### src/rtl/alu_ctrl_muldiv.sv
// ALU control decoder with iterative multiply/divide engine and HI/LO registers.
// Optional macro ALUCTRL_ILLEGAL_TRAP_EN: unknown func/aluOp forces aluCtrl=1111 and pulses illegalOp.
module alu_ctrl_muldiv #(
    parameter int unsigned WIDTH  = 32,
    parameter bit          DIV_EN = 1'b1
) (
    input  logic             clk,
    input  logic             rst,
    input  logic             req,
    input  logic [1:0]       aluOp,
    input  logic [5:0]       func,
    input  logic [WIDTH-1:0] opA,
    input  logic [WIDTH-1:0] opB,
    output logic [3:0]       aluCtrl,
    output logic [1:0]       hiloSel,
    output logic             busy,
    output logic             done,
    output logic [WIDTH-1:0] hi,
    output logic [WIDTH-1:0] lo,
    output logic             illegalOp
);
    localparam int unsigned CW = $clog2(WIDTH + 1);

    localparam logic [5:0] F_ADD   = 6'b100000;
    localparam logic [5:0] F_SUB   = 6'b100010;
    localparam logic [5:0] F_AND   = 6'b100100;
    localparam logic [5:0] F_OR    = 6'b100101;
    localparam logic [5:0] F_SLT   = 6'b101010;
    localparam logic [5:0] F_NOR   = 6'b100111;
    localparam logic [5:0] F_MFHI  = 6'b010000;
    localparam logic [5:0] F_MFLO  = 6'b010010;
    localparam logic [5:0] F_MULT  = 6'b011000;
    localparam logic [5:0] F_MULTU = 6'b011001;
    localparam logic [5:0] F_DIV   = 6'b011010;
    localparam logic [5:0] F_DIVU  = 6'b011011;

    typedef enum logic [1:0] {IDLE, CALC, FIX, DONE} state_t;

    state_t           state, state_nxt;
    logic [CW-1:0]    cnt, cnt_nxt;
    logic [WIDTH-1:0] acc_hi, acc_hi_nxt, acc_lo, acc_lo_nxt, opnd, opnd_nxt;
    logic             is_div, is_div_nxt, sgn_a, sgn_a_nxt, sgn_b, sgn_b_nxt;
    logic [3:0]       alu_nxt;
    logic [1:0]       sel_nxt;
    logic             busy_nxt, done_nxt, ill_nxt;
    logic [WIDTH-1:0] hi_nxt, lo_nxt;

    logic             accept, bad, start, start_div, sgn_f;
    logic [WIDTH-1:0] mag_a, mag_b;
    logic [WIDTH:0]   shifted, trial, sum;
    logic [2*WIDTH-1:0] prod;

    // Next-state, decode and datapath step
    always_comb begin
        state_nxt  = state;
        cnt_nxt    = cnt;
        acc_hi_nxt = acc_hi;
        acc_lo_nxt = acc_lo;
        opnd_nxt   = opnd;
        is_div_nxt = is_div;
        sgn_a_nxt  = sgn_a;
        sgn_b_nxt  = sgn_b;
        alu_nxt    = aluCtrl;
        sel_nxt    = hiloSel;
        hi_nxt     = hi;
        lo_nxt     = lo;
        ill_nxt    = 1'b0;
        accept     = req && !busy;
        bad        = 1'b0;
        start      = 1'b0;
        start_div  = 1'b0;
        sgn_f      = ~func[0];
        mag_a      = (sgn_f && opA[WIDTH-1]) ? -opA : opA;
        mag_b      = (sgn_f && opB[WIDTH-1]) ? -opB : opB;
        shifted    = {acc_hi, acc_lo[WIDTH-1]};
        trial      = shifted - {1'b0, opnd};
        sum        = {1'b0, acc_hi} + (acc_lo[0] ? {1'b0, opnd} : '0);
        prod       = {acc_hi, acc_lo};

        case (state)
            CALC: begin
                if (is_div) begin
                    acc_hi_nxt = trial[WIDTH] ? shifted[WIDTH-1:0] : trial[WIDTH-1:0];
                    acc_lo_nxt = {acc_lo[WIDTH-2:0], ~trial[WIDTH]};
                end else begin
                    {acc_hi_nxt, acc_lo_nxt} = {sum, acc_lo[WIDTH-1:1]};
                end
                cnt_nxt = cnt + CW'(1);
                if (cnt == CW'(WIDTH - 1)) state_nxt = FIX;
            end
            FIX: begin
                if (is_div) begin
                    lo_nxt = (sgn_a ^ sgn_b) ? -acc_lo : acc_lo;
                    hi_nxt = sgn_a ? -acc_hi : acc_hi;
                end else begin
                    if (sgn_a ^ sgn_b) prod = -prod;
                    {hi_nxt, lo_nxt} = prod;
                end
                state_nxt = DONE;
            end
            DONE:    state_nxt = IDLE;
            default: state_nxt = IDLE;
        endcase

        if (accept) begin
            sel_nxt = 2'b00;
            case (aluOp)
                2'b00: alu_nxt = 4'b0010;
                2'b01: alu_nxt = 4'b0110;
                2'b10: begin
                    case (func)
                        F_ADD:            alu_nxt = 4'b0010;
                        F_SUB:            alu_nxt = 4'b0110;
                        F_AND:            alu_nxt = 4'b0000;
                        F_OR:             alu_nxt = 4'b0001;
                        F_SLT:            alu_nxt = 4'b0111;
                        F_NOR:            alu_nxt = 4'b1100;
                        F_MFHI:           sel_nxt = 2'b01;
                        F_MFLO:           sel_nxt = 2'b10;
                        F_MULT, F_MULTU:  start = 1'b1;
                        F_DIV, F_DIVU: begin
                            if (DIV_EN) begin
                                start     = 1'b1;
                                start_div = 1'b1;
                            end else begin
                                bad = 1'b1;
                            end
                        end
                        default:          bad = 1'b1;
                    endcase
                end
                default: bad = 1'b1;
            endcase
`ifdef ALUCTRL_ILLEGAL_TRAP_EN
            if (bad) begin
                alu_nxt = 4'b1111;
                ill_nxt = 1'b1;
            end
`endif
            // Divide by zero bypasses the engine entirely
            if (start_div && opB == '0) begin
                hi_nxt    = opA;
                lo_nxt    = '1;
                state_nxt = DONE;
            end else if (start) begin
                state_nxt  = CALC;
                cnt_nxt    = '0;
                acc_hi_nxt = '0;
                acc_lo_nxt = mag_a;
                opnd_nxt   = mag_b;
                is_div_nxt = start_div;
                sgn_a_nxt  = sgn_f && opA[WIDTH-1];
                sgn_b_nxt  = sgn_f && opB[WIDTH-1];
            end
        end

        busy_nxt = (state_nxt == CALC) || (state_nxt == FIX);
        done_nxt = (state_nxt == DONE);
    end

    // State and output registers
    always_ff @(posedge clk) begin
        if (rst) begin
            state     <= IDLE;
            cnt       <= '0;
            acc_hi    <= '0;
            acc_lo    <= '0;
            opnd      <= '0;
            is_div    <= 1'b0;
            sgn_a     <= 1'b0;
            sgn_b     <= 1'b0;
            aluCtrl   <= 4'b0010;
            hiloSel   <= 2'b00;
            busy      <= 1'b0;
            done      <= 1'b0;
            hi        <= '0;
            lo        <= '0;
            illegalOp <= 1'b0;
        end else begin
            state     <= state_nxt;
            cnt       <= cnt_nxt;
            acc_hi    <= acc_hi_nxt;
            acc_lo    <= acc_lo_nxt;
            opnd      <= opnd_nxt;
            is_div    <= is_div_nxt;
            sgn_a     <= sgn_a_nxt;
            sgn_b     <= sgn_b_nxt;
            aluCtrl   <= alu_nxt;
            hiloSel   <= sel_nxt;
            busy      <= busy_nxt;
            done      <= done_nxt;
            hi        <= hi_nxt;
            lo        <= lo_nxt;
            illegalOp <= ill_nxt;
        end
    end
endmodule

### config.mk
export PLATFORM = ihp-sg13g2
export DESIGN_NAME = alu_ctrl_muldiv
export DESIGN_NICKNAME = d
export VERILOG_FILES = /design/src/rtl/alu_ctrl_muldiv.sv
export SDC_FILE = /design/constraint.sdc
export NUM_CORES = 1
export LEC_CHECK = 0
export BUFFER_PORTS_ARGS = -buffer_cell sg13g2_buf_2
export CELL_PAD_IN_SITES_DETAIL_PLACEMENT = 0
export CELL_PAD_IN_SITES_GLOBAL_PLACEMENT = 1
export CORE_ASPECT_RATIO = 0.7
export CORE_UTILIZATION = 43
export DETAILED_ROUTE_END_ITERATION = 10
export PLACE_DENSITY = 0.83
export SKIP_LAST_GASP = 1
export SLEW_MARGIN = 20
export SYNTH_ARGS = -nofsm -noshare
export SYNTH_HDL_FRONTEND = slang
export SYNTH_SLANG_ARGS = --single-unit
### constraint.sdc
create_clock -name clk -period 2.3 [get_ports clk]
set_clock_uncertainty 0.2 [all_clocks]
set_input_delay 0.23 -clock clk [delete_from_list [all_inputs] [get_ports clk]]
set_output_delay 0.23 -clock clk [all_outputs]
set_load 0.005 [all_outputs]
Word-level counts from Yosys, hierarchy flattened:

Index checks and enable logic that the tools add are counted.

* add/sub/neg operators: 8
* eq/ne operators: 21
* multiplexer cells: 44
* bitwise operators: 4
* reduce and logical (&&, ||, !) cells: 13

Operators with widths (number)
* 2-to-1 mux 32 bit: 24
* negation 32 bit: 4
* 2-to-1 mux 64 bit: 1
* negation 64 bit: 1
* == test 6 x 5 -> 1 bit (second input constant): 7
* == test 6 bit (second input constant): 6
* adder 32 x 32 -> 33 bit: 1
* subtractor 33 x 32 -> 33 bit: 1
* logical NOT 32 bit: 1
* 2-to-1 mux 6 bit: 4
* one-hot mux 4 bit (6 select lines): 1
* one-hot mux 4 bit (3 select lines): 1
* 2-to-1 mux 2 bit: 5
* == test 2 bit (second input constant): 4
* one-hot mux 2 bit (2 select lines): 2
* != test 7 x 1 -> 1 bit (second input constant): 1
* adder 6 x 1 -> 6 bit (second input constant): 1
* == test 2 x 1 -> 1 bit (second input constant): 3
* 2-to-1 mux 1 bit: 6
* AND reduction 3 bit: 2
* logical AND 1 bit: 4
* OR reduction 4 bit: 1
* NOT 1 bit: 3
* nonzero test 3 bit: 1
* 5 further kinds: 5

* flip-flop bits (word level): 179
* input port bits: 75
* output and inout bits: 73
* word-level logic and storage cells: 104

Logic depth before layout (Yosys ltp):

Gate-level depths: netlist of the first run.

* word-level depth: 10
* mapped depth: 19
* depth with buffers taken out: 13

Worst setup path before layout of the first run:

OpenSTA, ideal clock, no wires.

* path type: input to register
* start: in opA[1]
* end: reg acc_lo[30]
* setup time: 0.122 ns
* arrival: 2.264 ns
* data required time: 1.978 ns
* slack: -0.287 ns
* cell stages on the path: 17
* buffers on the path: 4
* path through: buf_8 or4_1 buf_4 nor4_2 nand4_1 nor4_2 nand4_1 or2_1 buf_4 nor4_2 and3_1 buf_8 nand3b_1 nor3_2 nor2_1 xnor2_1 a21oi_2

* cells in the longest elaborated chain, start to end: 5

Ends and longest elaborated chain
* start: declaration: RTL line 12 `input logic [WIDTH-1:0] opA,`
* negation 32 bit: RTL line 73 `mag_a = (sgn_f && opA[WIDTH-1]) ? -opA : opA;`
* 2-to-1 mux 32 bit: RTL line 73
* 2-to-1 mux 32 bit: RTL line 145 `end else if (start) begin`
* 2-to-1 mux 32 bit: RTL line 141 `if (start_div && opB == '0) begin`
* 2-to-1 mux 32 bit: RTL line 105 `if (accept) begin`
* end signal: assignment: RTL line 183 `acc_lo <= acc_lo_nxt;`
* end: declaration: RTL line 41 `logic [WIDTH-1:0] acc_hi, acc_hi_nxt, acc_lo, acc_lo_nxt, opnd, opnd_nxt;`

No other way between the ends.
A chain may end at the register's enable or synchronous reset.

Worst setup path after layout of the first run:

* start: reg acc_lo[0]
* end: reg acc_hi[28]

* cells in the longest elaborated chain, start to end: 7

Ends and longest elaborated chain
* 2-to-1 mux 32 bit *: RTL line 77 `sum = {1'b0, acc_hi} + (acc_lo[0] ? {1'b0, opnd} : '0);`
* adder 32 x 32 -> 33 bit *: RTL line 77
* 2-to-1 mux 32 bit *: RTL line 82 `if (is_div) begin`
* 2-to-1 mux 32 bit *: RTL line 80 `case (state)`
* 2-to-1 mux 32 bit: RTL line 145
* 2-to-1 mux 32 bit: RTL line 141
* 2-to-1 mux 32 bit *: RTL line 105
* end signal: assignment: RTL line 182 `acc_hi <= acc_hi_nxt;`
* end: declaration: RTL line 41

Mark *: on every way between the ends. The rest lies on a longest branch, timed or not.

==> flow_summary.json, run 1 <==
{
  "violations": "max-fanout violations, negative setup slack",
  "layout.cells.most_common_list": "buf_1 (602), nor2_1 (260), nand2_1 (231), o21ai_1 (231), buf_2 (228)",
  "timing.critical_path.cells": "buf_8, buf_1, buf_8, buf_8, nand3_1, nand3_1, buf_1, o21ai_1, a21oi_1, o21ai_1, a221oi_1, buf_4, o21ai_1, buf_1, o21ai_1, nand2_1, a221oi_1, a21o_1, nand4_1, a21oi_2",
  "power-per-cell-area_nw_per_um2": 229,
  "post_synth_inst_count": 2496,
  "numPortBuffers": 146,
  "wl_metal4_um": 5330,
  "die_h_um": 258,
  "timing.final.crit_period_ps": 2840,
  "critPathBufInv": 7,
  "max_stage_delay_ps": 210,
  "ffs_latches_synth": 179,
  "leak_pwr_nw": 2020,
  "rsz_0062_raised_after_global_routing": "yes",
  "core_um2": 69700,
  "n_antenna_cell": 0,
  "routedLengthmetal2_um": 41700,
  "cts_made_buffers": 49,
  "layout.nets": 3439,
  "top_level_ports": 148,
  "fp-row-count": 58,
  "crit_path_max_fanout": 6,
  "main_combinational_cell_family_by_area_after_synthesis": "simple AND/OR/NAND/NOR gates",
  "critPathKind": "flip-flop to flip-flop",
  "outcome": "finished with violations",
  "family_with_the_most_delay_on_the_worst_path": "compound AO/OA/AOI/OAI gates",
  "cts_max_level": 5,
  "start_util": 0.437,
  "crit_arrival_ps": 2820,
  "flow.area_growth_from_synthesis_pct": 37.5,
  "fanout_violations": 1,
  "overall_routing_resource_usage": 0.126,
  "crit_path_top_delay_cell": "a221oi_1",
  "tightestPinTransition_ps": 506,
  "finalMaxSlewViolations": 0,
  "tritoncts": "done",
  "via_per_inst": 5.98,
  "fin_setup_tns_ps": -25950,
  "endpoint_kind": "flip-flop",
  "setup_viol": 108,
  "syn_avg_cell_area_um2": 12.2,
  "maximum_vdd_drop_uv": 7140,
  "ys_types": 35,
  "synth.yosys.warnings": 1,
  "timing.max_slew.rel_slack": 0.798,
  "number_of_sinks_driven_by_the_clock_tree": 179,
  "hold_path.class": "input port to flip-flop",
  "via_count": 20168,
  "finalCritPeriodShare": 1.23,
  "post_synth_main_area_contributors": "dfrbpq_1 (29%), xnor2_1 (8.5%), a21oi_1 (8.5%)",
  "cts_root_buf": "buf_16",
  "post_route_setup_slack_ps": -540,
  "synth_seq_area_share": 0.288,
  "fin_total_pwr_w": 0.00959,
  "wl_metal3_um": 44700,
  "place_congestion": 0.575,
  "drt_pre_antenna_iters": 5,
  "synth-simple-area-share": 0.283,
  "multiplexer_fraction_of_the_synthesized_cell_area": 0.00834,
  "clk_latency_ps": 300,
  "synthDominantAreaCellType": "dfrbpq_1",
  "num_tap_cells": 0,
  "rr_startpoint": "acc_lo[0]",
  "area_of_the_die_um2": 91000,
  "layout-drive-gt1-share": 0.175,
  "antenna_found_initial": 0,
  "critical-path-top-cell-by-count": "o21ai_1",
  "grt_overflow": 0,
  "synth_xor_area_frac": 0.114,
  "drt_iter0_markers": 1444,
  "grt_first_pass_wirelength_um": 134000,
  "fin_hold_ws_ps": 36.8,
  "clock_tree.buffer_depth": 3,
  "drc": 0,
  "cp-startpoint": "acc_lo[0]",
  "final_common_cell": "buf_1",
  "achievable-frequency_mhz": 352,
  "synth_ff_type": "dfrbpq_1",
  "timing.max_cap.violations": 0,
  "utilization": 0.601,
  "floorplan.die.width_um": 353,
  "ant_nets": 0,
  "critical_path.startpoint_type": "flip-flop",
  "detailed_place_hpwl_um": 72000,
  "number_of_hold_slack_violations_in_the_final_timing_report": 0,
  "aggregate_routed_wire_length_um": 91800,
  "min_from": "opA[9]",
  "worstPathRequired_ps": 2280,
  "clock_pin_slew_worst_setup_and_hold_paths_ps": 20,
  "maximum_number_of_pins_on_one_net_before_global_route_repair": 17,
  "vias_in_the_first_global_route": 19708,
  "synth.cell_area_um2": 30500,
  "synth_compound_area_frac": 0.206,
  "avgRoutedWirePerCell_um": 27.2,
  "synth_top_area_frac": 0.288
}
==> cell type report <==
cell class	count	area, µm²
multi-input cells	1907	19600
tie cells	180	1310
fillers	3778	27800
flip-flops and latches	179	8790
inverters	75	408
repair buffers	972	9490
clock buffers	49	2220
clock inverters	13	70.8
==> path summary, 6_finish.rpt <==
path | endpoint | depth (start not counted) | slack (ps)
min | acc_lo[9] | 4 | 40
min reg2reg | hiloSel[0] | 2 | 120
max | acc_hi[28] | 20 | -540
max reg2reg | acc_hi[28] | 20 | -540
==> synth_stat cells, types with 53 or more instances <==
master and number:
o21ai_1 231, dfrbpq_1 179, buf_1 284, nand2_1 260
nor3_1 72, inv_1 75, xor2_1 60, a221oi_1 65
nor2b_1 63, nand3_1 63, xnor2_1 179, a21oi_1 285
nor2_1 309, and2_1 53
==> cells by family after synthesis <==
logic type | after synthesis
and+or+nand+nor | 1017
AOI/OAI and AO/OA | 637
buffers and inverters | 408
xor gates and xnor gates | 239
DFF | 179
muxes | 14
other | 2
==> timing repair <==
| item | CTS | global route |
|---|---|---|
| gates resized for setup | 93 | 182 |
| setup endpoints to repair | 81 | 165 |
| pin swaps | 81 | 179 |
| setup buffers | 60 | 79 |
| hold buffers | 46 | 0 |
| hold endpoints to repair | 58 | 0 |
==> metal layers <==
metal / part of all wire / track usage / vias to the layer above
Metal1: - / - / 10027
Metal2: 0.45 / 0.279 / 9224
Metal3: 0.49 / 0.225 / 887
Metal4: 0.058 / 0.00409 / 30
Metal5: 0.0020 / 0.000335 / -
==> per-stage QoR <==
| stage | worst slack, ps | cells | instance area, µm² |
|---|---|---|---|
| 6_report | -540 | 3375 | 41900 |
| 3_5_place_dp | -523 | 3160 | 36300 |
| 5_1_grt | -656 | 3375 | 41900 |
| 2_1_floorplan | -266 | 2674 | 32500 |
| 3_3_place_gp | -447 | 3160 | 36300 |
| 4_1_cts | -402 | 3323 | 40300 |
==> tightest hold or removal path, delay by kind of cell <==
kind                      cells  cell delay (ps)
buffers and inverters         1               90
AOI/OAI and AO/OA             1               70
and+or+nand+nor               1               30
xor gates and xnor gates      1               70
==> flip-flops by register name, indices dropped and copies added (netlist names), 2 cells and up <==
| signal | cells |
|---|---|
| acc_hi | 32 |
| acc_lo | 32 |
| aluCtrl | 4 |
| cnt | 6 |
| hi | 32 |
| hiloSel | 2 |
| lo | 32 |
| opnd | 32 |
| state | 2 |
==> report_power, final <==
group / switching (W) / internal [W]
clock: 0.00130 / 0.00310
sequential: 0.00000771 / 0.00423
combinational: 0.000496 / 0.000448
total: 0.00181 / 0.00779
Power figures use the tool's default switching activity.
==> run 2: changes to the inputs <==
--- a/config.mk
+++ b/config.mk
@@ -12,6 +12,7 @@
 export CORE_UTILIZATION = 43
 export DETAILED_ROUTE_END_ITERATION = 10
 export PLACE_DENSITY = 0.83
+export RECOVER_POWER = 100
 export SKIP_LAST_GASP = 1
 export SLEW_MARGIN = 20
 export SYNTH_ARGS = -nofsm -noshare
==> run 2 against run 1 <==
Effect of this change:
- final cell count is the same
- largest power group unchanged
- clock power hardly changed
- non-clock buffer count stayed put
- sequential power is essentially flat
- critical path depth did not move
- power about the same
- the run still ends with max-fanout violations, negative setup slack unresolved
- global-route usage did not move
- critical endpoint unchanged
- largest cell class unchanged
- sequential share of layout area rose by 0.078 points
- via count rose by 0.20%
- highest routed layer unchanged
==> flow_summary.json, run 2 (synthesis gave the netlist of run 1 again) <==
{
  "outcome": "finished with violations",
  "violations": "max-fanout violations, negative setup slack",
  "area_of_the_die_um2": 91000,
  "layout.nets": 3439,
  "timing.final.crit_period_ps": 2840,
  "leak_pwr_nw": 2020,
  "rsz_0062_raised_after_global_routing": "yes",
  "layout.cells.most_common_list": "buf_1 (678), nor2_1 (260), nand2_1 (231), o21ai_1 (231), a21oi_1 (207)",
  "die_h_um": 258,
  "family_with_the_most_delay_on_the_worst_path": "compound AO/OA/AOI/OAI gates",
  "fin_total_pwr_w": 0.00959,
  "utilization": 0.599,
  "wl_metal3_um": 44800,
  "number_of_hold_slack_violations_in_the_final_timing_report": 0,
  "top_level_ports": 148,
  "aggregate_routed_wire_length_um": 91900,
  "final_common_cell": "buf_1",
  "flow.area_growth_from_synthesis_pct": 37.0,
  "dp_cells": 3160,
  "drt_pre_antenna_iters": 7,
  "multi_input_gate_area_um2": 19600,
  "cts_made_buffers": 49,
  "drc": 0,
  "critPathBufInv": 7,
  "post_layout_nonfiller_instances": 3375,
  "crit_path_top_delay_cell": "a221oi_1",
  "cts_max_level": 5,
  "floorplan.die.width_um": 353,
  "grt_first_pass_wirelength_um": 134000,
  "clock_pin_slew_worst_setup_and_hold_paths_ps": 20,
  "power-per-cell-area_nw_per_um2": 230,
  "wl_metal4_um": 5100,
  "maximum_number_of_pins_on_one_net_before_global_route_repair": 17,
  "clk_latency_ps": 300,
  "max_stage_delay_ps": 210,
  "number_of_sinks_driven_by_the_clock_tree": 179,
  "routedLengthmetal2_um": 41900,
  "finalMaxSlewViolations": 0,
  "finalCritPeriodShare": 1.23,
  "cts_root_buf": "buf_16",
  "via_per_inst": 5.99,
  "achievable-frequency_mhz": 352,
  "fanout_violations": 1,
  "drt_iter0_markers": 1459,
  "layout-drive-gt1-share": 0.153,
  "timing.max_cap.violations": 0,
  "hold_path.class": "input port to flip-flop",
  "timing.critical_path.cells": "buf_8, buf_1, buf_8, buf_8, nand3_1, nand3_1, buf_1, o21ai_1, a21oi_1, o21ai_1, a221oi_1, buf_4, o21ai_1, buf_1, o21ai_1, nand2_1, a221oi_1, a21o_1, nand4_1, a21oi_2",
  "n_antenna_cell": 0,
  "detailed_place_hpwl_um": 72000,
  "core_um2": 69700,
  "maximum_vdd_drop_uv": 7150,
  "crit_path_max_fanout": 6,
  "tightestPinTransition_ps": 506,
  "numPortBuffers": 146,
  "fp-row-count": 58,
  "post_route_setup_slack_ps": -538,
  "via_count": 20208,
  "fin_setup_tns_ps": -29470,
  "antenna_found_initial": 0,
  "critPathKind": "flip-flop to flip-flop",
  "critical_path.startpoint_type": "flip-flop",
  "worstPathRequired_ps": 2280,
  "place_congestion": 0.575,
  "overall_routing_resource_usage": 0.126,
  "ant_nets": 0,
  "num_tap_cells": 0,
  "vias_in_the_first_global_route": 19708,
  "setup_viol": 152,
  "crit_arrival_ps": 2810,
  "endpoint_kind": "flip-flop",
  "critical-path-top-cell-by-count": "o21ai_1",
  "avgRoutedWirePerCell_um": 27.2,
  "ff_latch_area_um2": 8790,
  "fillerInstances": 3823,
  "grt_overflow": 0,
  "tritoncts": "done",
  "start_util": 0.437,
  "fin_hold_ws_ps": 33.0,
  "timing.max_slew.rel_slack": 0.798,
  "clock_tree.buffer_depth": 3
}
run 2: cell count changes in the layout (fill, tap and decap cells not counted):
cell    before  now
nor4_1      22   23
buf_4       30   29
buf_1      602  678
buf_2      228  153
nor4_2      12   11
run 2: layout make-up:
class,instances,area share
Multi-Input combinational cell,1907,0.469
Timing Repair Buffer,972,0.224
Sequential cell,179,0.211
Clock buffer,49,0.0533
Inverter,75,0.00978
Clock inverter,13,0.00170
Tie cell,180,0.0313
run 2: worst paths after layout:
kind | startpoint | endpoint | slack (ps) | cells past startpoint
max | acc_lo[0] | acc_hi[28] | -540 | 20
min | opA[9] | acc_lo[9] | 30 | 4
max reg2reg | acc_lo[0] | acc_hi[28] | -540 | 20
min reg2reg | hiloSel[0] | hiloSel[0] | 120 | 2
run 2: power breakdown:
group	internal (W)	switching, W
registers	0.00423	0.00000770
logic	0.000447	0.000498
clock network	0.00310	0.00130
run 2: metal layers:
layer / global-route usage / share of wire
Metal3: 0.225 / 0.49
Metal5: 0.000335 / 0.0016
Metal4: 0.00409 / 0.056
Metal2: 0.279 / 0.46
run 2: what timing repair did:
action	CTS	global route
pin swaps	81	179
cloned	0	0
resized for setup	93	182
hold endpoints to repair	58	0
hold buffers	46	0
endpoints found under the setup margin	81	165
setup buffers	60	79
run 2: worst register-to-register path: cells and delay by family, from the launching register on:
kind	cells	stage delay, ps
simple gates	4	490
compound gates	9	1140
buf+inv	7	660
flops	1	200
run 2: metrics by stage:
stage                     setup slack, ps  area, µm²
after detailed placement             -523      36300
final                                -538      41700
after CTS                            -402      40300
after floorplan                      -266      32500
after global placement               -447      36300
after global routing                 -656      41700
==> run 3: changes to the inputs <==
--- a/config.mk
+++ b/config.mk
@@ -6,12 +6,10 @@
 export NUM_CORES = 1
 export LEC_CHECK = 0
 export BUFFER_PORTS_ARGS = -buffer_cell sg13g2_buf_2
-export CELL_PAD_IN_SITES_DETAIL_PLACEMENT = 0
-export CELL_PAD_IN_SITES_GLOBAL_PLACEMENT = 1
 export CORE_ASPECT_RATIO = 0.7
-export CORE_UTILIZATION = 43
+export CORE_UTILIZATION = 57
 export DETAILED_ROUTE_END_ITERATION = 10
-export PLACE_DENSITY = 0.83
+export PLACE_DENSITY = 0.84
 export RECOVER_POWER = 100
 export SKIP_LAST_GASP = 1
 export SLEW_MARGIN = 20
==> run 3 against run 2 <==
Effect of this change:
- the run still ends with max-fanout violations, negative setup slack unresolved
- largest cell class unchanged
- combinational power up 22%
- highest routed layer unchanged
- hold slack better by 28 ps
- final cell count up 0.44%
- via count up 25%
- sequential cell count unchanged
- clock-buffer cell count unchanged
- fmax down 10%
- core utilization up 20 points
- clock power down 23%
- power down 8.8%
==> flow_summary.json, run 3 (synthesis gave the netlist of run 1 again) <==
{
  "outcome": "finished with violations",
  "violations": "max-fanout violations, negative setup slack",
  "leak_pwr_nw": 1050,
  "max_stage_delay_ps": 310,
  "crit_path_max_fanout": 3,
  "finalMaxSlewViolations": 0,
  "utilization": 0.795,
  "critical_path.startpoint_type": "flip-flop",
  "netSwitchingPower_w": 0.00192,
  "timing.critical_path.cells": "buf_8, or4_1, or4_1, nor3_2, nand3b_1, nor4_2, a21oi_2, nor2_2, nand4_1, buf_2, buf_1, o21ai_1, xnor2_1, a221oi_1, nor2_1",
  "rsz_0062_raised_after_global_routing": "yes",
  "power.combinational.fraction": 0.131,
  "tightestPinTransition_ps": 577,
  "power-per-cell-area_nw_per_um2": 211,
  "avgRoutedWirePerCell_um": 37.2,
  "fp-row-count": 50,
  "clock_tree.buffer_depth": 3,
  "n_antenna_cell": 0,
  "flow.area_growth_from_synthesis_pct": 36.2,
  "dp_cells": 3122,
  "ant_nets": 0,
  "cts_root_buf": "buf_8",
  "timing.max_slew.rel_slack": 0.770,
  "critPathKind": "flip-flop to flip-flop",
  "tritoncts": "done",
  "overall_routing_resource_usage": 0.180,
  "fanout_violations": 1,
  "floorplan.die.width_um": 311,
  "drc": 0,
  "numPortBuffers": 146,
  "clk_latency_ps": 410,
  "hold_path.class": "input port to flip-flop",
  "layout.cells.most_common_list": "buf_1 (673), nor2_1 (250), o21ai_1 (231)",
  "maximum_number_of_pins_on_one_net_before_global_route_repair": 17,
  "timing.final.crit_period_ps": 3150,
  "crit_arrival_ps": 3200,
  "cts_made_buffers": 49,
  "layout-drive-gt1-share": 0.160,
  "cts_max_level": 5,
  "p_seq_frac": 0.484,
  "setup_viol": 172,
  "aggregate_routed_wire_length_um": 126000,
  "top_level_ports": 148,
  "clock_pin_slew_worst_setup_and_hold_paths_ps": 30,
  "grt_first_pass_wirelength_um": 150000,
  "number_of_hold_slack_violations_in_the_final_timing_report": 0,
  "detailed_place_hpwl_um": 71000,
  "crit_path_top_delay_cell": "xnor2_1",
  "timing.max_cap.violations": 0,
  "grt_overflow": 0,
  "maximum_vdd_drop_uv": 5760,
  "num_tap_cells": 0,
  "drt_iter0_markers": 3876,
  "layout.nets": 3454,
  "place_congestion": 0.587,
  "post_layout_nonfiller_instances": 3390,
  "share_of_total_power_in_the_clock_network": 0.385,
  "endpoint_kind": "flip-flop",
  "via_per_inst": 7.47,
  "cell_internal_pwr_w": 0.00683,
  "antenna_found_initial": 0,
  "vias_in_the_first_global_route": 20706,
  "via_count": 25337,
  "achievable-frequency_mhz": 317,
  "core_um2": 52200,
  "finalCritPeriodShare": 1.37,
  "die_h_um": 228,
  "post_route_setup_slack_ps": -853,
  "drt_pre_antenna_iters": 8,
  "final_common_cell": "buf_1",
  "dpl_cell_area_um2": 36100,
  "stdcell_area_um2": 41500,
  "critical-path-top-cell-by-count": "or4_1",
  "power_switching_share": 0.219,
  "start_util": 0.584,
  "fillerInstances": 1833,
  "worstPathRequired_ps": 2350,
  "area_of_the_die_um2": 71100,
  "number_of_sinks_driven_by_the_clock_tree": 179
}
run 3: power by group through the flow:
| stage | clock, W | combinational [W] | sequential (W) |
|---|---|---|---|
| after floorplan | 0 | 0.000429 | 0.00427 |
| after global placement | 0 | 0.000659 | 0.00427 |
| after detailed placement | 0 | 0.000685 | 0.00427 |
| after CTS | 0.00319 | 0.000827 | 0.00423 |
| after global routing | 0.00344 | 0.00118 | 0.00423 |
| final | 0.00337 | 0.00115 | 0.00423 |
run 3: metrics by stage:
stage	hold WS, ps	TNS, ps	setup slack (ps)	power, W
after floorplan	91.0	-10130	-266	0.00470
after global placement	102	-44360	-485	0.00493
after detailed placement	112	-55870	-523	0.00496
after CTS	21.0	-11390	-343	0.00826
after global routing	18.9	-62120	-819	0.00885
final	61.4	-55370	-853	0.00875
run 3: worst max-delay path: cells and delay by family, from the launching register on:
| kind | cells | cell delay, ps |
|---|---|---|
| AND/OR/NAND/NOR | 8 | 1420 |
| flip-flops | 1 | 220 |
| XOR/XNOR | 1 | 310 |
| AO/OA/AOI/OAI | 3 | 500 |
| buffers and inverters | 3 | 360 |
run 3: path summary, 6_finish.rpt:
kind | to | slack [ps] | start | cells after the start
worst max register to register | hi[23] | -850 | acc_lo[0] | 15
worst min register to register | aluCtrl[0] | 130 | aluCtrl[0] | 2
worst max-delay path | hi[23] | -850 | acc_lo[0] | 15
worst min-delay path | opnd[2] | 60 | opB[2] | 6
run 3: layer usage:
layer	share of wire	global-route usage	wire, µm	vias up
Metal4	0.24	0.0314	30700	412
Metal5	0.019	0.00761	2450	-
Metal1	-	-	-	10067
Metal2	0.36	0.427	45700	11168
Metal3	0.37	0.272	47300	3690
run 3: cell type report:
cell class	instances	area, µm²	share of cell area
multi-input cells	1907	19700	0.476
tie cells	180	1310	0.0315
clock inverters	13	70.8	0.00171
inverters	75	408	0.00984
repair buffers	987	9650	0.233
clock buffers	49	1500	0.0363
flip-flops and latches	179	8790	0.212
run 3: timing repair:
item,in CTS,in global routing
pin swaps,53,200
endpoints found under the hold margin,104,0
gates resized for setup,51,234
hold buffers,72,0
endpoints found under the setup margin,78,160
setup buffers,42,184
